Note: the PDK is modified. The flow below ran on IHP SG13G2 with a modified .lib file, in which the cells' delays, pin capacitances and power were randomly rescaled. The results are therefore not those of the original IHP SG13G2. The other PDK files (.lef, .gds, wire RC) are unchanged.

===== src/rtl/muldiv_pkg.sv =====
// Shared types and helpers for the iterative multiply/divide unit.
// Operand width, op and state encodings, and two's-complement negate.
package muldiv_pkg;

    localparam int WIDTH   = 32;
    localparam int COUNT_W = $clog2(WIDTH);

    typedef enum logic [1:0] {
        MULT  = 2'd0,
        MULTU = 2'd1,
        DIV   = 2'd2,
        DIVU  = 2'd3
    } muldiv_op_t;

    typedef enum logic [1:0] {
        IDLE = 2'd0,
        CALC = 2'd1,
        FIX  = 2'd2
    } muldiv_state_t;

    function automatic logic [WIDTH-1:0] negate(input logic [WIDTH-1:0] value);
        return ~value + {{(WIDTH-1){1'b0}}, 1'b1};
    endfunction

    function automatic logic is_div_op(input logic [1:0] op);
        return (op == DIV) || (op == DIVU);
    endfunction

    function automatic logic is_signed_op(input logic [1:0] op);
        return (op == MULT) || (op == DIV);
    endfunction

endpackage


===== src/rtl/muldiv_iter.sv =====
// Datapath for one shift-add multiply step or one restoring-divide step per cycle.
// acc holds {partial product, multiplier} or {remainder, dividend/quotient}.
module muldiv_iter
    import muldiv_pkg::*;
(
    input  logic                 clk,
    input  logic                 rst_n,
    input  logic                 load,
    input  logic                 step,
    input  logic                 div_mode,
    input  logic [WIDTH-1:0]     a,
    input  logic [WIDTH-1:0]     b,
    output logic [2*WIDTH-1:0]   acc
);

    logic [2*WIDTH-1:0] acc_reg;
    logic [2*WIDTH-1:0] acc_next;
    logic [WIDTH-1:0]   b_reg;
    logic               div_reg;

    logic [WIDTH-1:0]   addend;
    logic [WIDTH:0]     mul_sum;
    logic [WIDTH:0]     div_part;
    logic [WIDTH:0]     div_diff;

    always_comb begin
        addend   = b_reg & {WIDTH{acc_reg[0]}};
        mul_sum  = {1'b0, acc_reg[2*WIDTH-1:WIDTH]} + {1'b0, addend};
        // Shifted-left remainder; it stays below 2*b so WIDTH+1 bits suffice.
        div_part = acc_reg[2*WIDTH-1:WIDTH-1];
        div_diff = div_part - {1'b0, b_reg};
        acc_next = acc_reg;
        if (div_reg) begin
            if (!div_diff[WIDTH]) begin
                acc_next = {div_diff[WIDTH-1:0], acc_reg[WIDTH-2:0], 1'b1};
            end else begin
                acc_next = {div_part[WIDTH-1:0], acc_reg[WIDTH-2:0], 1'b0};
            end
        end else begin
            acc_next = {mul_sum, acc_reg[WIDTH-1:1]};
        end
    end

    always_ff @(posedge clk) begin
        if (!rst_n) begin
            acc_reg <= '0;
            b_reg   <= '0;
            div_reg <= 1'b0;
        end else if (load) begin
            acc_reg <= {{WIDTH{1'b0}}, a};
            b_reg   <= b;
            div_reg <= div_mode;
        end else if (step) begin
            acc_reg <= acc_next;
        end
    end

    assign acc = acc_reg;

endmodule


===== src/rtl/muldiv_unit.sv =====
// Multiply/divide sequencer owning HI/LO: FSM, iteration count, sign fix-up,
// MTHI/MTLO writes and the pipeline stall request.
module muldiv_unit
    import muldiv_pkg::*;
(
    input  logic             clk,
    input  logic             rst_n,
    input  logic             start,
    input  logic [1:0]       op,
    input  logic [WIDTH-1:0] op_a,
    input  logic [WIDTH-1:0] op_b,
    input  logic             mthi,
    input  logic             mtlo,
    input  logic [WIDTH-1:0] wdata,
    input  logic             rd_req,
    input  logic             rd_sel,
    output logic             busy,
    output logic             stall,
    output logic [WIDTH-1:0] rd_data,
    output logic [WIDTH-1:0] hi,
    output logic [WIDTH-1:0] lo,
    output logic             div_by_zero
);

    muldiv_state_t      state_reg;
    logic [COUNT_W-1:0] count_reg;
    logic               div_reg;
    logic               neg_lo_reg;
    logic               neg_hi_reg;
    logic [WIDTH-1:0]   hi_reg;
    logic [WIDTH-1:0]   lo_reg;
    logic               dbz_reg;

    logic               op_is_div;
    logic               op_is_signed;
    logic               zero_div;
    logic               accept;
    logic               sign_xor;
    logic [WIDTH-1:0]   a_mag;
    logic [WIDTH-1:0]   b_mag;
    logic [2*WIDTH-1:0] acc;
    logic [WIDTH-1:0]   acc_hi;
    logic [WIDTH-1:0]   acc_lo;
    logic [WIDTH-1:0]   res_hi;
    logic [WIDTH-1:0]   res_lo;

    always_comb begin
        op_is_div    = is_div_op(op);
        op_is_signed = is_signed_op(op);
        zero_div     = op_is_div && (op_b == '0);
        accept       = (state_reg == IDLE) && start && !zero_div;
        sign_xor     = op_is_signed && (op_a[WIDTH-1] ^ op_b[WIDTH-1]);
        a_mag        = (op_is_signed && op_a[WIDTH-1]) ? negate(op_a) : op_a;
        b_mag        = (op_is_signed && op_b[WIDTH-1]) ? negate(op_b) : op_b;
    end

    muldiv_iter u_iter (
        .clk      (clk),
        .rst_n    (rst_n),
        .load     (accept),
        .step     (state_reg == CALC),
        .div_mode (op_is_div),
        .a        (a_mag),
        .b        (b_mag),
        .acc      (acc)
    );

    // Product negation runs across both halves: HI takes the carry out of LO.
    always_comb begin
        acc_hi = acc[2*WIDTH-1:WIDTH];
        acc_lo = acc[WIDTH-1:0];
        res_hi = acc_hi;
        res_lo = acc_lo;
        if (div_reg) begin
            if (neg_lo_reg) res_lo = negate(acc_lo);
            if (neg_hi_reg) res_hi = negate(acc_hi);
        end else if (neg_hi_reg) begin
            res_lo = negate(acc_lo);
            res_hi = ~acc_hi + {{(WIDTH-1){1'b0}}, (acc_lo == '0)};
        end
    end

    always_ff @(posedge clk) begin
        if (!rst_n) begin
            state_reg  <= IDLE;
            count_reg  <= '0;
            div_reg    <= 1'b0;
            neg_lo_reg <= 1'b0;
            neg_hi_reg <= 1'b0;
            hi_reg     <= '0;
            lo_reg     <= '0;
            dbz_reg    <= 1'b0;
        end else begin
            case (state_reg)
                IDLE: begin
                    if (start) begin
                        if (zero_div) begin
                            dbz_reg <= 1'b1;
                        end else begin
                            dbz_reg    <= 1'b0;
                            state_reg  <= CALC;
                            count_reg  <= COUNT_W'(WIDTH - 1);
                            div_reg    <= op_is_div;
                            neg_lo_reg <= sign_xor;
                            neg_hi_reg <= op_is_div ? (op_is_signed && op_a[WIDTH-1]) : sign_xor;
                        end
                    end else begin
                        if (mthi) hi_reg <= wdata;
                        if (mtlo) lo_reg <= wdata;
                    end
                end
                CALC: begin
                    if (count_reg == '0) begin
                        state_reg <= FIX;
                    end else begin
                        count_reg <= count_reg - 1'b1;
                    end
                end
                FIX: begin
                    hi_reg    <= res_hi;
                    lo_reg    <= res_lo;
                    state_reg <= IDLE;
                end
                default: state_reg <= IDLE;
            endcase
        end
    end

    assign busy        = (state_reg != IDLE);
    assign stall       = busy & (start | rd_req | mthi | mtlo);
    assign hi          = hi_reg;
    assign lo          = lo_reg;
    assign rd_data     = rd_sel ? hi_reg : lo_reg;
    assign div_by_zero = dbz_reg;

endmodule

===== config.mk =====
export PLATFORM = ihp-sg13g2
export DESIGN_NAME = muldiv_unit
export DESIGN_NICKNAME = d
export VERILOG_FILES = /design/src/rtl/muldiv_pkg.sv /design/src/rtl/muldiv_iter.sv /design/src/rtl/muldiv_unit.sv
export SDC_FILE = /design/constraint.sdc
export NUM_CORES = 1
export LEC_CHECK = 0
export BUFFER_PORTS_ARGS = -buffer_cell sg13g2_buf_1
export CAP_MARGIN = 20
export CORE_UTILIZATION = 62
export CTS_BUF_LIST = sg13g2_buf_4 sg13g2_buf_8 sg13g2_buf_16
export DETAILED_ROUTE_END_ITERATION = 16
export GPL_TIMING_DRIVEN = 0
export LIB_FILES = /design/modified/sg13g2_stdcell_typ_1p20V_25C.lib
export PLACE_DENSITY = 0.91
export SLEW_MARGIN = 20
export SYNTH_ARGS = -nofsm -noshare
export SYNTH_HDL_FRONTEND = slang
export SYNTH_SLANG_ARGS = --single-unit

===== constraint.sdc =====
create_clock -name clk -period 3.2 [get_ports clk]
set_input_delay 0.64 -clock clk [delete_from_list [all_inputs] [get_ports clk]]
set_output_delay 0.64 -clock clk [all_outputs]
set_load 0.01 [all_outputs]

===== ihp-sg13g2_excerpts/config.mk =====
# From ihp-sg13g2/config.mk (excerpt)
# The design's config.mk overrides what is set with ?=.
export DONT_USE_CELLS += \
sg13g2_lgcp_1 \
sg13g2_sighold \
sg13g2_slgcp_1 \
sg13g2_dfrbp_2
export IO_PLACER_V ?= Metal2
export IO_PLACER_H ?= Metal3
export MIN_ROUTING_LAYER    ?= Metal2
export MAX_ROUTING_LAYER    ?= Metal5

===== ihp-sg13g2_excerpts/tech.lef =====
# From ihp-sg13g2/lef/sg13g2_tech.lef (excerpt)
LAYER Metal2
  TYPE ROUTING ;
  DIRECTION VERTICAL ;
  PITCH 0.48 ;
  WIDTH 0.20 ;
END Metal2
LAYER Metal3
  TYPE ROUTING ;
  DIRECTION HORIZONTAL ;
  PITCH 0.42 ;
  WIDTH 0.20 ;
END Metal3
LAYER Metal4
  TYPE ROUTING ;
  DIRECTION VERTICAL ;
  PITCH 0.48 ;
  WIDTH 0.20 ;
END Metal4
LAYER Metal5
  TYPE ROUTING ;
  DIRECTION HORIZONTAL ;
  PITCH 0.42 ;
  WIDTH 0.20 ;
END Metal5
# From ihp-sg13g2/lef/sg13g2_stdcell.lef (excerpt)
SITE CoreSite
  CLASS CORE ;
  SIZE 0.48 BY 3.78 ;
END CoreSite

===== ihp-sg13g2_excerpts/setRC.tcl =====
# From ihp-sg13g2/setRC.tcl (excerpt)
# kohm/um and pF/um, for estimates until the routed wires are extracted.
set_layer_rc -layer Metal2 -resistance 2.53519E-03 -capacitance 1.69121E-04
set_layer_rc -layer Metal3 -resistance 1.54329E-03 -capacitance 1.82832E-04
set_layer_rc -layer Metal4 -resistance 6.31424E-04 -capacitance 1.66454E-04
set_layer_rc -layer Metal5 -resistance 6.84051E-04 -capacitance 8.57431E-05
set_wire_rc -signal -resistance 2.07259E-03 -capacitance 1.73072E-04
set_wire_rc -clock -resistance 2.48603E-03 -capacitance 1.44812E-04

===== ihp-sg13g2_excerpts/modified/cells.lib =====
/* modified .lib (not the original values) */
/* An excerpt, not the whole library; the values are the modified ones that the flow read. It holds,
   for a selection of cell families, the type with the most instances after synthesis of run 1. It
   also covers part of the worst setup path after synthesis of run 1. Some of that path's arcs have
   their delay table, with only the index points near the path's slews and loads. Of an arc's
   conditions, only those that set its delay on the path are kept. Further tables are examples, with
   their first few index points only. Other cells, attributes and tables are omitted. */
/* /design/modified/sg13g2_stdcell_typ_1p20V_25C.lib (modified) */
library (sg13g2_stdcell_typ_1p20V_25C) {
  delay_model : table_lookup;
  capacitive_load_unit (1,pf);
  leakage_power_unit : "1pW";
  time_unit : "1ns";
  voltage_unit : "1V";
  nom_voltage : 1.2;
  power_lut_template (POWER_7x7ds1) {
    variable_1 : input_transition_time;
    variable_2 : total_output_net_capacitance;
  }
  lu_table_template (TIMING_DELAY_7x7ds1) {
    variable_1 : input_net_transition;
    variable_2 : total_output_net_capacitance;
  }
  power_lut_template (passive_POWER_7x1ds1) {
    variable_1 : input_transition_time;
  }
  cell (sg13g2_a21oi_1) {
    area : 9.072;
    cell_leakage_power : 90.4368;
    pin (Y) {
      direction : "output";
      function : "!((A1*A2)+B1)";
    }
    pin (A1) {
      direction : "input";
      capacitance : 0.0029235;
      rise_capacitance : 0.00289634;
      fall_capacitance : 0.00295066;
    }
    pin (A2) {
      direction : "input";
      capacitance : 0.00295801;
      rise_capacitance : 0.00300295;
      fall_capacitance : 0.00291307;
    }
    pin (B1) {
      direction : "input";
      capacitance : 0.00279194;
      rise_capacitance : 0.00286034;
      fall_capacitance : 0.00272356;
    }
  }
  cell (sg13g2_a221oi_1) {
    area : 14.5152;
    pin (Y) {
      direction : "output";
      function : "!((A1*A2)+(B1*B2)+C1)";
      timing () {
        related_pin : "A1";
        timing_sense : negative_unate;
        timing_type : combinational;
        when : "(A2 * B1 * !B2 * !C1)";
        cell_rise (TIMING_DELAY_7x7ds1) {
          index_1 ("0.0186, 0.0966");
          index_2 ("0.001, 0.0234, 0.039");
          values ( \
            "0.111062, 0.319644, 0.462718", \
            "0.140542, 0.351312, 0.494742" \
          );
        }
      }
    }
    pin (A1) {
      direction : "input";
      capacitance : 0.00287755;
      rise_capacitance : 0.00285301;
      fall_capacitance : 0.00290209;
    }
    pin (A2) {
      direction : "input";
      capacitance : 0.0029124;
      rise_capacitance : 0.00295924;
      fall_capacitance : 0.00286556;
    }
    pin (B1) {
      direction : "input";
      capacitance : 0.00283679;
      rise_capacitance : 0.00282872;
      fall_capacitance : 0.00284486;
    }
    pin (B2) {
      direction : "input";
      capacitance : 0.00292997;
      rise_capacitance : 0.00299269;
      fall_capacitance : 0.00286726;
    }
    pin (C1) {
      direction : "input";
      capacitance : 0.00277022;
      rise_capacitance : 0.00284537;
      fall_capacitance : 0.00269508;
    }
  }
  cell (sg13g2_and2_1) {
    area : 9.072;
    cell_leakage_power : 112.84;
    pin (X) {
      direction : "output";
      function : "(A*B)";
      timing () {
        related_pin : "B";
        timing_sense : positive_unate;
        timing_type : combinational;
        cell_rise (TIMING_DELAY_7x7ds1) {
          index_1 ("0.0966, 0.174");
          index_2 ("0.001, 0.0234, 0.039");
          values ( \
            "0.0956751, 0.161129, 0.202156", \
            "0.115488, 0.182069, 0.223149" \
          );
        }
      }
    }
    pin (A) {
      direction : "input";
      capacitance : 0.00233916;
      rise_capacitance : 0.00234082;
      fall_capacitance : 0.00233748;
    }
    pin (B) {
      direction : "input";
      capacitance : 0.00233323;
      rise_capacitance : 0.00238234;
      fall_capacitance : 0.00228412;
    }
  }
  cell (sg13g2_buf_1) {
    area : 7.2576;
    cell_leakage_power : 78.3251;
    pin (X) {
      direction : "output";
      function : "A";
    }
    pin (A) {
      direction : "input";
      capacitance : 0.00178808;
      rise_capacitance : 0.00181126;
      fall_capacitance : 0.0017649;
    }
  }
  cell (sg13g2_buf_2) {
    area : 9.072;
    pin (X) {
      direction : "output";
      function : "A";
      timing () {
        related_pin : "A";
        timing_sense : positive_unate;
        timing_type : combinational;
        cell_rise (TIMING_DELAY_7x7ds1) {
          index_1 ("0.0186, 0.0966, 0.174");
          index_2 ("0.001, 0.0468, 0.078");
          values ( \
            "0.0515828, 0.116106, 0.15637", \
            "0.0860277, 0.151545, 0.191765", \
            "0.108314, 0.175195, 0.215476" \
          );
        }
      }
    }
    pin (A) {
      direction : "input";
      capacitance : 0.00206922;
      rise_capacitance : 0.00210377;
      fall_capacitance : 0.00203466;
    }
  }
  cell (sg13g2_dfrbpq_1) {
    area : 48.9888;
    cell_leakage_power : 311.415;
    pin (Q) {
      direction : "output";
      function : "IQ";
      timing () {
        related_pin : "CLK";
        timing_sense : non_unate;
        timing_type : rising_edge;
        cell_rise (TIMING_DELAY_7x7ds1) {
          index_1 ("0.0186, 0.0966");
          index_2 ("0.001, 0.0234, 0.039");
          values ( \
            "0.148496, 0.210478, 0.251628", \
            "0.184189, 0.246717, 0.287977" \
          );
        }
      }
    }
    pin (CLK) {
      direction : "input";
      capacitance : 0.00293586;
      rise_capacitance : 0.00314751;
      fall_capacitance : 0.00268893;
      internal_power () {
        rise_power (passive_POWER_7x1ds1) {
          index_1 ("0.0186, 0.0966, 0.174");
          values ( \
            "0.00938978, 0.00906142, 0.00908386" \
          );
        }
      }
    }
    pin (D) {
      direction : "input";
      capacitance : 0.0015048;
      rise_capacitance : 0.0014941;
      fall_capacitance : 0.0015155;
    }
    pin (RESET_B) {
      direction : "input";
      capacitance : 0.00539186;
      rise_capacitance : 0.00540239;
      fall_capacitance : 0.00538308;
    }
    ff (IQ,IQN) {
      clear : "RESET_B'";
      clocked_on : "CLK";
      next_state : "D";
    }
  }
  cell (sg13g2_inv_1) {
    area : 5.4432;
    cell_leakage_power : 63.6332;
    pin (Y) {
      direction : "output";
      function : "!(A)";
      timing () {
        related_pin : "A";
        timing_sense : negative_unate;
        timing_type : combinational;
        cell_rise (TIMING_DELAY_7x7ds1) {
          index_1 ("0.0186, 0.0966, 0.174");
          index_2 ("0.001, 0.0234, 0.039");
          values ( \
            "0.0156292, 0.0645216, 0.0973841", \
            "0.0302734, 0.096808, 0.13098", \
            "0.0375891, 0.122383, 0.16054" \
          );
        }
      }
    }
    pin (A) {
      direction : "input";
      capacitance : 0.0025807;
      rise_capacitance : 0.00262728;
      fall_capacitance : 0.00253414;
    }
  }
  cell (sg13g2_mux2_1) {
    area : 18.144;
    cell_leakage_power : 199.535;
    pin (X) {
      direction : "output";
      function : "(!S*A0)+(S*A1)";
      timing () {
        related_pin : "A0";
        timing_sense : positive_unate;
        timing_type : combinational;
        cell_rise (TIMING_DELAY_7x7ds1) {
          index_1 ("0.0186, 0.0966");
          index_2 ("0.001, 0.0234");
          values ( \
            "0.0800954, 0.151691", \
            "0.1161, 0.188033" \
          );
        }
      }
    }
    pin (A0) {
      direction : "input";
      capacitance : 0.00208541;
      rise_capacitance : 0.00211726;
      fall_capacitance : 0.00205356;
    }
    pin (A1) {
      direction : "input";
      capacitance : 0.00216346;
      rise_capacitance : 0.00219518;
      fall_capacitance : 0.00213174;
    }
    pin (S) {
      direction : "input";
      capacitance : 0.00378773;
      rise_capacitance : 0.00382244;
      fall_capacitance : 0.00375302;
    }
  }
  cell (sg13g2_nand2_1) {
    area : 7.2576;
    cell_leakage_power : 69.8712;
    pin (Y) {
      direction : "output";
      function : "!(A*B)";
    }
    pin (A) {
      direction : "input";
      capacitance : 0.00251076;
      rise_capacitance : 0.00254705;
      fall_capacitance : 0.00247447;
    }
    pin (B) {
      direction : "input";
      capacitance : 0.00259096;
      rise_capacitance : 0.00269355;
      fall_capacitance : 0.00248837;
    }
  }
  cell (sg13g2_nand3_1) {
    area : 9.072;
    pin (Y) {
      direction : "output";
      function : "!(A*B*C)";
      timing () {
        related_pin : "C";
        timing_sense : negative_unate;
        timing_type : combinational;
        cell_fall (TIMING_DELAY_7x7ds1) {
          index_1 ("0.0186, 0.0966");
          index_2 ("0.001, 0.0234");
          values ( \
            "0.0508645, 0.171337", \
            "0.0737747, 0.199149" \
          );
        }
      }
    }
    pin (A) {
      direction : "input";
      capacitance : 0.0025054;
      rise_capacitance : 0.00253669;
      fall_capacitance : 0.00247411;
    }
    pin (B) {
      direction : "input";
      capacitance : 0.00261826;
      rise_capacitance : 0.00270997;
      fall_capacitance : 0.00252654;
    }
    pin (C) {
      direction : "input";
      capacitance : 0.00259188;
      rise_capacitance : 0.00269722;
      fall_capacitance : 0.00248654;
    }
  }
  cell (sg13g2_nor2_1) {
    area : 7.2576;
    cell_leakage_power : 63.8511;
    pin (Y) {
      direction : "output";
      function : "!(A+B)";
      internal_power () {
        related_pin : "B";
        rise_power (POWER_7x7ds1) {
          index_1 ("0.0186, 0.0966, 0.174");
          index_2 ("0.001, 0.0234");
          values ( \
            "0.00152439, 0.00180951", \
            "0.00146746, 0.00163666", \
            "0.00157262, 0.00162156" \
          );
        }
      }
    }
    pin (A) {
      direction : "input";
      capacitance : 0.00252376;
      rise_capacitance : 0.00250011;
      fall_capacitance : 0.00254742;
    }
    pin (B) {
      direction : "input";
      capacitance : 0.00242282;
      rise_capacitance : 0.002484;
      fall_capacitance : 0.00236163;
    }
  }
  cell (sg13g2_nor4_2) {
    area : 21.7728;
    pin (Y) {
      direction : "output";
      function : "!(A+B+C+D)";
      timing () {
        related_pin : "D";
        timing_sense : negative_unate;
        timing_type : combinational;
        cell_rise (TIMING_DELAY_7x7ds1) {
          index_1 ("0.0186, 0.0966");
          index_2 ("0.001, 0.0468");
          values ( \
            "0.0429635, 0.234541", \
            "0.0597107, 0.252216" \
          );
        }
      }
    }
    pin (A) {
      direction : "input";
      capacitance : 0.00477987;
      rise_capacitance : 0.00472465;
      fall_capacitance : 0.00483508;
    }
    pin (B) {
      direction : "input";
      capacitance : 0.00474524;
      rise_capacitance : 0.00473084;
      fall_capacitance : 0.00475963;
    }
    pin (C) {
      direction : "input";
      capacitance : 0.00470781;
      rise_capacitance : 0.00473112;
      fall_capacitance : 0.0046845;
    }
    pin (D) {
      direction : "input";
      capacitance : 0.0045932;
      rise_capacitance : 0.0047465;
      fall_capacitance : 0.00443989;
    }
  }
  cell (sg13g2_o21ai_1) {
    area : 9.072;
    cell_leakage_power : 105.111;
    pin (Y) {
      direction : "output";
      function : "!((A1+A2)*B1)";
      timing () {
        related_pin : "A1";
        timing_sense : negative_unate;
        timing_type : combinational;
        cell_rise (TIMING_DELAY_7x7ds1) {
          index_1 ("0.0186, 0.0966");
          index_2 ("0.001, 0.0234, 0.039");
          values ( \
            "0.0374312, 0.125231, 0.185351", \
            "0.053395, 0.143378, 0.203656" \
          );
        }
      }
    }
    pin (A1) {
      direction : "input";
      capacitance : 0.00357384;
      rise_capacitance : 0.00367203;
      fall_capacitance : 0.00347566;
    }
    pin (A2) {
      direction : "input";
      capacitance : 0.00354104;
      rise_capacitance : 0.00373919;
      fall_capacitance : 0.00334288;
    }
    pin (B1) {
      direction : "input";
      capacitance : 0.00340221;
      rise_capacitance : 0.0034976;
      fall_capacitance : 0.00330682;
    }
  }
  cell (sg13g2_or2_1) {
    area : 9.072;
    cell_leakage_power : 104.554;
    pin (X) {
      direction : "output";
      function : "(A+B)";
    }
    pin (A) {
      direction : "input";
      capacitance : 0.00209844;
      rise_capacitance : 0.00209041;
      fall_capacitance : 0.00210646;
    }
    pin (B) {
      direction : "input";
      capacitance : 0.00195255;
      rise_capacitance : 0.00199662;
      fall_capacitance : 0.00190848;
    }
  }
  cell (sg13g2_or3_1) {
    area : 12.7008;
    pin (X) {
      direction : "output";
      function : "(A+B+C)";
      timing () {
        related_pin : "C";
        timing_sense : positive_unate;
        timing_type : combinational;
        cell_fall (TIMING_DELAY_7x7ds1) {
          index_1 ("0.0966, 0.174");
          index_2 ("0.001, 0.0234, 0.039");
          values ( \
            "0.086196, 0.132172, 0.155416", \
            "0.100263, 0.147036, 0.170568" \
          );
        }
      }
    }
    pin (A) {
      direction : "input";
      capacitance : 0.0022051;
      rise_capacitance : 0.00221409;
      fall_capacitance : 0.00219611;
    }
    pin (B) {
      direction : "input";
      capacitance : 0.00214849;
      rise_capacitance : 0.00217972;
      fall_capacitance : 0.00211725;
    }
    pin (C) {
      direction : "input";
      capacitance : 0.00204262;
      rise_capacitance : 0.00212448;
      fall_capacitance : 0.00196076;
    }
  }
  cell (sg13g2_tiehi) {
    area : 7.2576;
    cell_leakage_power : 62.7114;
    pin (L_HI) {
      direction : "output";
      function : "1";
    }
  }
  cell (sg13g2_xnor2_1) {
    area : 14.5152;
    cell_leakage_power : 200.61;
    pin (Y) {
      direction : "output";
      function : "!(A^B)";
      timing () {
        related_pin : "A";
        timing_sense : non_unate;
        timing_type : combinational;
        cell_rise (TIMING_DELAY_7x7ds1) {
          index_1 ("0.0186, 0.0966, 0.174");
          index_2 ("0.001, 0.0234");
          values ( \
            "0.0397092, 0.136083", \
            "0.0598146, 0.159566", \
            "0.0723045, 0.179848" \
          );
        }
      }
      internal_power () {
        related_pin : "B";
        rise_power (POWER_7x7ds1) {
          index_1 ("0.0186, 0.0966, 0.174");
          index_2 ("0.001, 0.0234");
          values ( \
            "0.0046137, 0.00459453", \
            "0.00441813, 0.00450957", \
            "0.00442137, 0.00451765" \
          );
        }
      }
    }
    pin (A) {
      direction : "input";
      capacitance : 0.00410391;
      rise_capacitance : 0.00412814;
      fall_capacitance : 0.00407968;
    }
    pin (B) {
      direction : "input";
      capacitance : 0.00371447;
      rise_capacitance : 0.00373002;
      fall_capacitance : 0.00369892;
    }
  }
}

Results with the modified .lib:
# The excerpt's cells in the synthesized netlist of run 1
[synth_cells_by_type] cell="nor2_1" count=328 total_area_um2=2380.5
[synth_cells_by_type] cell="nand2_1" count=285 total_area_um2=2068.4
[synth_cells_by_type] cell="o21ai_1" count=256 total_area_um2=2322.4
[synth_cells_by_type] cell="buf_1" count=233 total_area_um2=1691.0
[synth_cells_by_type] cell="a21oi_1" count=209 total_area_um2=1896.0
[synth_cells_by_type] cell="dfrbpq_1" count=171 total_area_um2=8377.1
[synth_cells_by_type] cell="xnor2_1" count=162 total_area_um2=2351.5
[synth_cells_by_type] cell="inv_1" count=91 total_area_um2=495.3
[synth_cells_by_type] cell="nand3_1" count=67 total_area_um2=607.8
[synth_cells_by_type] cell="a221oi_1" count=54 total_area_um2=783.8
[synth_cells_by_type] cell="buf_2" count=47 total_area_um2=426.4
[synth_cells_by_type] cell="mux2_1" count=41 total_area_um2=743.9
[synth_cells_by_type] cell="and2_1" count=36 total_area_um2=326.6
[synth_cells_by_type] cell="or2_1" count=29 total_area_um2=263.1
[synth_cells_by_type] cell="or3_1" count=24 total_area_um2=304.8
[synth_cells_by_type] cell="nor4_2" count=7 total_area_um2=152.4
[synth_cells_by_type] cell="tiehi" count=1 total_area_um2=7.3
[synth_cells_by_type] cell="types not in the excerpt (22)" count=474 total_area_um2=5651.3
[synth_cells_by_type] cell="all cells" count=2515 total_area_um2=30849.7

# Cell delays on the worst setup path before layout of run 1
# OpenSTA, ideal clock, no wires.
[synth_launch] path_type="input -> register" port_arrival_ns=0.6400
[synth_arcs] cell="buf_4" pins="A->X" edges="fall->fall" input_transition_ns=0.0000 fanout=5 output_load_pF=0.0158 arc_delay_ns=0.0586
[synth_arcs] cell="nor4_2" pins="A->Y" edges="fall->rise" input_transition_ns=0.0244 fanout=3 output_load_pF=0.0072 arc_delay_ns=0.1038
[synth_arcs] cell="and4_1" pins="D->X" edges="rise->rise" input_transition_ns=0.0846 fanout=1 output_load_pF=0.0021 arc_delay_ns=0.1574
[synth_arcs] cell="buf_2" pins="A->X" edges="rise->rise" input_transition_ns=0.0334 fanout=4 output_load_pF=0.0109 arc_delay_ns=0.0721
[synth_arcs] cell="nand4_1" pins="D->Y" edges="rise->fall" input_transition_ns=0.0320 fanout=3 output_load_pF=0.0063 arc_delay_ns=0.1155
[synth_arcs] cell="or4_1" pins="D->X" edges="fall->fall" input_transition_ns=0.0955 fanout=2 output_load_pF=0.0064 arc_delay_ns=0.1141
[synth_arcs] cell="nor4_2" pins="D->Y" edges="fall->rise" input_transition_ns=0.0322 fanout=3 output_load_pF=0.0079 arc_delay_ns=0.0748
[synth_arcs] cell="nand4_1" pins="D->Y" edges="rise->fall" input_transition_ns=0.0884 fanout=3 output_load_pF=0.0078 arc_delay_ns=0.1431
[synth_arcs] cell="or3_1" pins="C->X" edges="fall->fall" input_transition_ns=0.1101 fanout=1 output_load_pF=0.0028 arc_delay_ns=0.0924
[synth_arcs] cell="buf_4" pins="A->X" edges="fall->fall" input_transition_ns=0.0211 fanout=5 output_load_pF=0.0135 arc_delay_ns=0.0666
[synth_arcs] cell="or4_1" pins="B->X" edges="fall->fall" input_transition_ns=0.0235 fanout=1 output_load_pF=0.0028 arc_delay_ns=0.1159
[synth_arcs] cell="buf_4" pins="A->X" edges="fall->fall" input_transition_ns=0.0253 fanout=6 output_load_pF=0.0183 arc_delay_ns=0.0714
[synth_arcs] cell="nor4_2" pins="D->Y" edges="fall->rise" input_transition_ns=0.0268 fanout=3 output_load_pF=0.0080 arc_delay_ns=0.0738
[synth_arcs] cell="nand3_1" pins="C->Y" edges="rise->fall" input_transition_ns=0.0895 fanout=2 output_load_pF=0.0044 arc_delay_ns=0.0906
[synth_arcs] cell="nor2b_1" pins="B_N->Y" edges="fall->fall" input_transition_ns=0.0587 fanout=1 output_load_pF=0.0028 arc_delay_ns=0.0555
[synth_arcs] cell="buf_4" pins="A->X" edges="fall->fall" input_transition_ns=0.0185 fanout=3 output_load_pF=0.0143 arc_delay_ns=0.0659
[synth_arcs] cell="buf_4" pins="A->X" edges="fall->fall" input_transition_ns=0.0240 fanout=10 output_load_pF=0.0288 arc_delay_ns=0.0776
[synth_arcs] cell="a221oi_1" pins="A1->Y" edges="fall->rise" input_transition_ns=0.0338 fanout=1 output_load_pF=0.0024 arc_delay_ns=0.1297
[synth_arcs] cell="and2_1" pins="B->X" edges="rise->rise" input_transition_ns=0.1068 fanout=1 output_load_pF=0.0015 arc_delay_ns=0.0997
[synth_capture] arrival_time_ns=2.4186 required_time_ns=3.0894 slack_ns=0.6709

Results with the modified .lib:
==> out/metrics.csv, run 1 <==
stage,metric,value,unit
synthesis,"Seq/Total Area, Yosys",0.272,
grt,first-pass GRT wire length,153,mm
pwr,P_sw,2140,uW
clock_tree,Max clock buf depth,3,
pwr,Cell Pwr Density,173,nW/um2
worst_setup_path,Critical Path Max Stage Delay,260,ps
grt,Total GRT Usage,0.202,
clock_tree,CTS tree,done,
route,total number of vias,21800,
sta,fmax,316,MHz
worst_setup_path,CP arrival,3350,ps
sta,final setup violation count,0,
finish,area grow syn2layout,18.2,%
worst_setup_path,Buf/Inv on CP,14,
run_status,status,"complete, but fails checks",
worst_setup_path,R2R depth,18,
worst_setup_path,"Slowest-stage cell, CP",buf_1,
placement,Port Buffers,190,
sta,Tcrit/Tclk final,0.988,
die,n_taps,0,
sta,max-fanout violation count,1,
worst_setup_path,cell family with most CP delay,buffers and inverters,
finish,layout filler cell count,2231,
sta,Rel. slew slack,0.848,
route,DRT Pass-1 Iters,6,
synthesis,main flop type after synthesis,dfrbpq_1,
clock_tree,CTS sink cnt,171,
synthesis,share of the synthesized area in the top cell type,0.272,
synthesis,leading area contributor after synthesis,dfrbpq_1,
route,initial drt markers,2600,
grt,pin count of the biggest net entering global routing,17,
worst_setup_path,critical path peak fanout,8,
finish,Non-Filler Instances,3115,
placement,placed insts,3051,
worst_setup_path,critical path launch point type,register,
finish,Diodes inserted,0,
finish,share of cells above drive strength 1,0.0575,
route,DRC,0,
die,area of the die,66600,um2
clock_tree,CTS Buf Count,49,
route,vias per cell,7.00,
run_status,failing checks,fanout limit,
synthesis,syn_area_per_cell,12.3,um2
sta,slew at the pin closest to its max-slew limit,382,ps
finish,max reg flops,64,
job,Max-Cap Viols,0,
grt,antenna violations before repair,0,
worst_setup_path,CP Data Required Time,3390,ps
synthesis,synthesis warning total,1,
clock_tree,Worst-path clk slew,30,ps
die,Initial Utilization,0.632,
clock_tree,worst skew pair latency,330,ps
sta,final hold violations,0,
clock_tree,H-tree depth,5,
placement,post-DP HPWL,82.2,mm
route,Antenna Violating Nets Remaining,0,
pwr,clock network power share,0.290,
pwr,overall power,6310,uW
hold_path,hold path depth,2,
worst_setup_path,CP most frequent cell,buf_1,
die,core box area,48800,um2
pwr,combinational share of power,0.282,
finish,nets,3211,
synthesis,Post-Syn Instances,2515,
worst_setup_path,Setup crit end kind,register,
worst_setup_path,"critical path, cell by cell",buf_4 -> buf_1 -> buf_2 -> buf_1 -> buf_2 -> buf_1 -> buf_1 -> buf_2 -> buf_1 -> buf_1 -> buf_1 -> buf_1 -> buf_1 -> buf_2 -> a22oi_1 -> nor4_1 -> nor4_1 -> nor3_1,
pwr,Lkg Pwr,0.935,uW
pwr,Internal Pwr Total,4160,uW
die,# rows,58,
placement,GP Congestion,0.555,
synthesis,Unique masters post-synth,39,
die,Die Width,258,um
pwr,worst vdd ir,8.88,mV
worst_setup_path,Worst path depth,18,
synthesis,#FFs+latches synth,171,
sta,final setup TNS,0,ps
synthesis,mapped cell area,30900,um2
worst_setup_path,kind of critical path,reg2reg,
sta,RSZ-0062 raised after global routing,no,
route,final WL,104,mm
synthesis,dominant cells by area after synthesis,"dfrbpq_1 (27%), nor2_1 (7.7%), xnor2_1 (7.6%)",
hold_path,class of the worst hold path,reg2reg,
sta,clock period minus worst slack,3160,ps
die,IO Pins,204,
sta,Final Skew,24.0,ps
route,DR WL/cell,33.4,um
die,DIE HEIGHT,258,um
pwr,Reg power frac,0.428,
clock_tree,clock root cell,buf_8,
grt,number of global-route vias before repair,20100,
pwr,sw frac,0.340,
grt,grt total ovfl,0,
sta,Max Slew Vio Count,0,
[kinds of logic (layout without fill, tap and decap cells)]
kind of cell / after synthesis / after routing / synth area share
simple gates: 1038 / 1038 / 0.284
compound gates: 629 / 629 / 0.204
buf+inv: 417 / 847 / 0.114
xor+xnor: 218 / 218 / 0.103
flops: 171 / 171 / 0.272
mux: 41 / 41 / 0.0241
other cells: 1 / 171 / 0.000235
[per-layer routing]
metal / track usage / wire length, um / up-vias
Metal1: - / - / 9581
Metal3: 0.300 / 41700 / 2502
Metal2: 0.449 / 39900 / 9487
Metal5: 0.00759 / 2650 / -
Metal4: 0.0709 / 20000 / 223
[area by class of cell]
type | instances | area, um2 | share of cell area
multi-input combinational | 1926 | 19000 | 0.520
sequential | 171 | 8380 | 0.230
buffer | 324 | 2990 | 0.0821
timing repair buffer | 370 | 2710 | 0.0744
clock buffer | 60 | 1660 | 0.0456
tie | 171 | 1240 | 0.0340
inverter | 93 | 510 | 0.0140
[repair_timing]
action | in CTS | in global routing
endpoints found under the setup margin | 23 | 51
hold endpoints to repair | 0 | 0
pin swaps | 0 | 3
gates cloned | 0 | 0
hold buffers | 0 | 0
setup buffers | 0 | 4
resized for setup | 3 | 8
[cells in the final DEF (no fill, tap or decap)]
cell type and n:
nor3_1 94, buf_16 19, nor4_2 7, nand3_1 67, a21oi_2 1, tiehi 171
nand2b_1 40, or3_2 1, buf_4 37, nand4_1 16, buf_8 49, nand3b_1 10
buf_2 59, or2_1 29, and2_1 36, nor3_2 1, a21oi_1 209, nand2b_2 1
nor2_2 1, a221oi_1 54, inv_2 2, or3_1 24, mux2_1 41, nor2b_1 40
dfrbpq_1 171, o21ai_1 256, a21o_1 47, and3_1 13, xor2_1 56, and4_1 9
or4_1 11, buf_1 590, a22oi_1 62, nor4_1 24, xnor2_1 162, and2_2 1
inv_1 91, nand2_1 285, nor2_1 328
[stage by stage]
| step | setup slack, ps | hold slack [ps] | instance area, um2 | utilization |
|---|---|---|---|---|
| 5_1_grt | 6.97 | 300 | 36500 | 0.747 |
| 3_5_place_dp | -379 | 278 | 34700 | 0.712 |
| 6_report | 37.2 | 276 | 36500 | 0.747 |
| 4_1_cts | 5.14 | 284 | 36400 | 0.746 |
| 2_1_floorplan | 671 | 259 | 32100 | - |
| 3_3_place_gp | 253 | 259 | 33500 | 0.685 |
[tightest hold or removal path, delay by kind of cell (launching register included)]
| family | cells | cell delay, ps |
|---|---|---|
| DFF | 1 | 160 |
| AOI/OAI and AO/OA | 1 | 50 |
| buffers and inverters | 1 | 20 |
[synthesized netlist by cell type, types with 41 or more instances]
| library cell | instances |
|---|---|
| nand3_1 | 67 |
| buf_2 | 47 |
| xor2_1 | 56 |
| a21o_1 | 47 |
| nor2_1 | 328 |
| inv_1 | 91 |
| nand2_1 | 285 |
| a221oi_1 | 54 |
| o21ai_1 | 256 |
| a22oi_1 | 62 |
| dfrbpq_1 | 171 |
| a21oi_1 | 209 |
| nor3_1 | 94 |
| buf_1 | 233 |
| mux2_1 | 41 |
| xnor2_1 | 162 |
[power groups by stage]
stage / logic [uW] / clock network [uW] / registers, uW
after floorplan: 1000 / 0 / 2710
after global placement: 1480 / 0 / 2710
after detailed placement: 1640 / 0 / 2720
after CTS: 1680 / 1800 / 2700
after global routing: 1900 / 1900 / 2710
final: 1780 / 1830 / 2700
[worst paths after layout]
| check | startpoint | endpoint | slack (ps) |
|---|---|---|---|
| worst max register to register | u_iter.acc[0]$_SDFFE_PN0P_ | u_iter.acc[63]$_SDFFE_PP0P_ | 40 |
| worst min register to register | div_by_zero$_SDFFE_PN0P_ | div_by_zero$_SDFFE_PN0P_ | 280 |
| worst max-delay path | u_iter.acc[0]$_SDFFE_PN0P_ | u_iter.acc[63]$_SDFFE_PP0P_ | 40 |
| worst min-delay path | div_by_zero$_SDFFE_PN0P_ | div_by_zero$_SDFFE_PN0P_ | 280 |
Power figures use the tool's default switching activity.
==> inputs of run 2 (changes only) <==
SYNTH_HIERARCHICAL = 1   (was not set)
Results with the modified .lib:
==> out/metrics.csv, run 2 <==
stage,metric,value,unit,change
grt,Total GRT Usage,0.186,,was 0.202
pwr,combinational share of power,0.263,,was 0.282
pwr,clock network power share,0.289,,was 0.290
route,DR WL/cell,31.1,um,was 33.4 um
sta,Max Slew Vio Count,0,,unchanged
synthesis,main flop type after synthesis,dfrbpq_1,,unchanged
route,wire length on Metal2,38.4,mm,was 39.9 mm
worst_setup_path,CP Data Required Time,3380,ps,was 3390 ps
sta,PnR worst setup slack,166,ps,was 37.2 ps
pwr,Cell Pwr Density,173,nW/um2,about the same
finish,nets,3149,,was 3211
sta,max-fanout violation count,1,,unchanged
worst_setup_path,r2r startpoint,u_iter/acc[0]$_SDFFE_PN0P_,,was u_iter.acc[0]$_SDFFE_PN0P_
sta,Rel. slew slack,0.837,,was 0.848
route,Antenna Violating Nets Remaining,0,,unchanged
clock_tree,post_cts resized,0,,was 3
clock_tree,setup bufs post-CTS,0,,unchanged
die,n_taps,0,,unchanged
grt,first-pass GRT wire length,141,mm,was 153 mm
finish,most frequent cells in the layout,"buf_1 (541), nand2_1 (316), o21ai_1 (298)",,"was buf_1 (590), nor2_1 (328), nand2_1 (285)"
pwr,Internal Pwr Total,4190,uW,was 4160 uW
synthesis,Unique masters post-synth,38,,was 39
route,Metal3 wire length,39.3,mm,was 41.7 mm
pwr,Lkg Pwr,0.933,uW,was 0.935 uW
sta,slew at the pin closest to its max-slew limit,408,ps,was 382 ps
sta,Tcrit/Tclk final,0.948,,was 0.988
clock_tree,H-tree depth,5,,unchanged
grt,antenna violations before repair,0,,unchanged
grt,number of global-route vias before repair,19300,,was 20100
die,Initial Utilization,0.627,,was 0.632
worst_setup_path,kind of critical path,reg2reg,,unchanged
synthesis,share of the synthesized area in the top cell type,0.277,,was 0.272
clock_tree,clock root cell,buf_8,,unchanged
route,final WL,95.0,mm,was 104 mm
job,Max-Cap Viols,0,,unchanged
sta,final setup TNS,0,ps,unchanged
synthesis,#FFs+latches synth,172,,was 171
sta,clock period minus worst slack,3030,ps,was 3160 ps
grt,pin count of the biggest net entering global routing,17,,unchanged
finish,Diodes inserted,0,,unchanged
die,IO Pins,204,,unchanged
hold_path,hold path startpoint,count_reg[4]$_SDFFE_PN0P_,,was div_by_zero$_SDFFE_PN0P_
die,# rows,58,,unchanged
finish,"commonest non-fill, non-tap cell in the layout",buf_1,,unchanged
placement,post-placement cell area,34300,um2,was 34700 um2
worst_setup_path,critical path launch point type,register,,unchanged
pwr,worst vdd ir,11.9,mV,was 8.88 mV
clock_tree,Worst-path clk slew,30,ps,about the same
finish,share of cells above drive strength 1,0.0439,,was 0.0575
synthesis,Post-Syn Instances,2457,,was 2515
placement,GP Congestion,0.564,,was 0.555
clock_tree,worst skew pair latency,320,ps,was 330 ps
clock_tree,CTS Hold Bufs,0,,unchanged
clock_tree,CTS Buf Count,49,,unchanged
route,initial drt markers,2442,,was 2600
placement,post-DP HPWL,76.9,mm,was 82.2 mm
clock_tree,Max clock buf depth,3,,unchanged
worst_setup_path,critical path peak fanout,8,,unchanged
die,area of the die,65800,um2,was 66600 um2
run_status,status,"complete, but fails checks",,unchanged
synthesis,dominant cells by area after synthesis,"dfrbpq_1 (28%), o21ai_1 (8.9%), nand2_1 (7.5%)",,"was dfrbpq_1 (27%), nor2_1 (7.7%), xnor2_1 (7.6%)"
worst_setup_path,CP arrival,3220,ps,was 3350 ps
finish,area grow syn2layout,18.3,%,was 18.2%
finish,fin area,36000,um2,was 36500 um2
clock_tree,CTS sink cnt,172,,was 171
route,routed wl Metal4,16.8,mm,was 20.0 mm
clock_tree,CTS tree,done,,unchanged
synthesis,mapped cell area,30400,um2,was 30900 um2
worst_setup_path,Crit. Startpoint,u_iter/acc[0]$_SDFFE_PN0P_,,was u_iter.acc[0]$_SDFFE_PN0P_
synthesis,"top cells by count, synth","nand2_1 (316), o21ai_1 (298), nor2_1 (199), buf_1 (175), a21oi_1 (173)",,"was nor2_1 (328), nand2_1 (285), o21ai_1 (256), buf_1 (233), a21oi_1 (209)"
pwr,sw frac,0.327,,was 0.340
pwr,P_sw,2030,uW,was 2140 uW
synthesis,leading area contributor after synthesis,dfrbpq_1,,unchanged
synthesis,syn_area_per_cell,12.4,um2,was 12.3 um2
worst_setup_path,Setup crit end kind,register,,unchanged
finish,max reg flops,64,,unchanged
route,DRT Pass-1 Iters,5,,was 6
sta,final hold violations,0,,unchanged
synthesis,"Seq/Total Area, Yosys",0.277,,was 0.272
hold_path,class of the worst hold path,reg2reg,,unchanged
die,Die Width,257,um,was 258 um
die,DIE HEIGHT,257,um,was 258 um
synthesis,cell with the most instances after synthesis,nand2_1,,was nor2_1
pwr,Reg power frac,0.448,,was 0.428
die,core box area,48500,um2,was 48800 um2
run_status,failing checks,fanout limit,,unchanged
grt,grt total ovfl,0,,unchanged
sta,RSZ-0062 raised after global routing,no,,unchanged
placement,Place WS,146,ps,was -379 ps
placement,Port Buffers,198,,was 190
route,total number of vias,21100,,was 21800
route,vias per cell,6.91,,was 7.00
sta,Final Skew,8.40,ps,was 24.0 ps
sta,final setup violation count,0,,unchanged
route,DRC,0,,unchanged
sta,fmax,330,MHz,was 316 MHz
synthesis,synthesis warning total,4,,was 1
-- run 2: changes by cell type after synthesis, sizes merged, moves of 30 or more --
cell | before | now
a21oi | 210 | 180
and2 | 37 | 98
buf | 324 | 225
nand2 | 285 | 319
nand2b | 41 | 74
nand3 | 67 | 115
nor2 | 329 | 199
nor3 | 95 | 62
nor4 | 31 | 67
o21ai | 256 | 298
-- run 2: stage by stage --
stage	util	hold slack, ps	instances	total power [uW]
global route	0.742	253	3054	6450
finish	0.742	248	3054	6230
CTS	0.742	242	3054	6130
floorplan	-	232	2627	3740
detailed placement	0.708	247	2993	4350
global placement	0.682	242	2825	4200
-- run 2: layer usage --
layer,share of wire,up-vias,GRT usage
Metal1,-,9557,-
Metal4,0.18,109,0.0614
Metal2,0.40,9414,0.432
Metal3,0.41,2016,0.273
Metal5,0.0054,-,0
-- run 2: final timing paths --
check | endpoint | slack (ps) | cells after the start
max | u_iter/acc[32]$_SDFFE_PP0P_ | 170 | 18
min | state_reg[1]$_SDFFE_PN0P_ | 250 | 1
max reg2reg | u_iter/acc[32]$_SDFFE_PP0P_ | 170 | 18
min reg2reg | state_reg[1]$_SDFFE_PN0P_ | 250 | 1
-- run 2: cell families after synthesis --
family / share of synthesized area
and+or+nand+nor: 0.320
AOI/OAI and AO/OA: 0.192
buffers and inverters: 0.0826
xor gates and xnor gates: 0.0887
DFF: 0.277
muxes: 0.0387
other: 0.000477
-- run 2: layout make-up --
class,instances,area [um2]
buffer,225,1960
clock buffer,61,1680
fill,2238,12500
inverter,100,552
multi-input combinational,1958,19500
sequential,172,8430
tie,172,1250
timing repair buffer,366,2660
-- run 2: worst max-delay path: stages, from the launching register on --
cell and delay (ps):
dfrbpq_1 240, buf_8 110, buf_1 180, buf_8 120, buf_1 160, buf_2 150
buf_1 100, buf_1 170, buf_1 150, buf_1 230, buf_1 210, buf_1 260
buf_1 170, buf_1 240, nand2_1 120, xor2_1 100, a21oi_1 100, o21ai_1 40
a21oi_1 70
-- run 2: power groups by stage --
stage | Combinational, uW | Sequential (uW) | Clock, uW
final | 1640 | 2790 | 1800
after global routing | 1770 | 2800 | 1870
after global placement | 1400 | 2800 | 0
after detailed placement | 1540 | 2800 | 0
after floorplan | 978 | 2770 | 0
after CTS | 1570 | 2790 | 1770
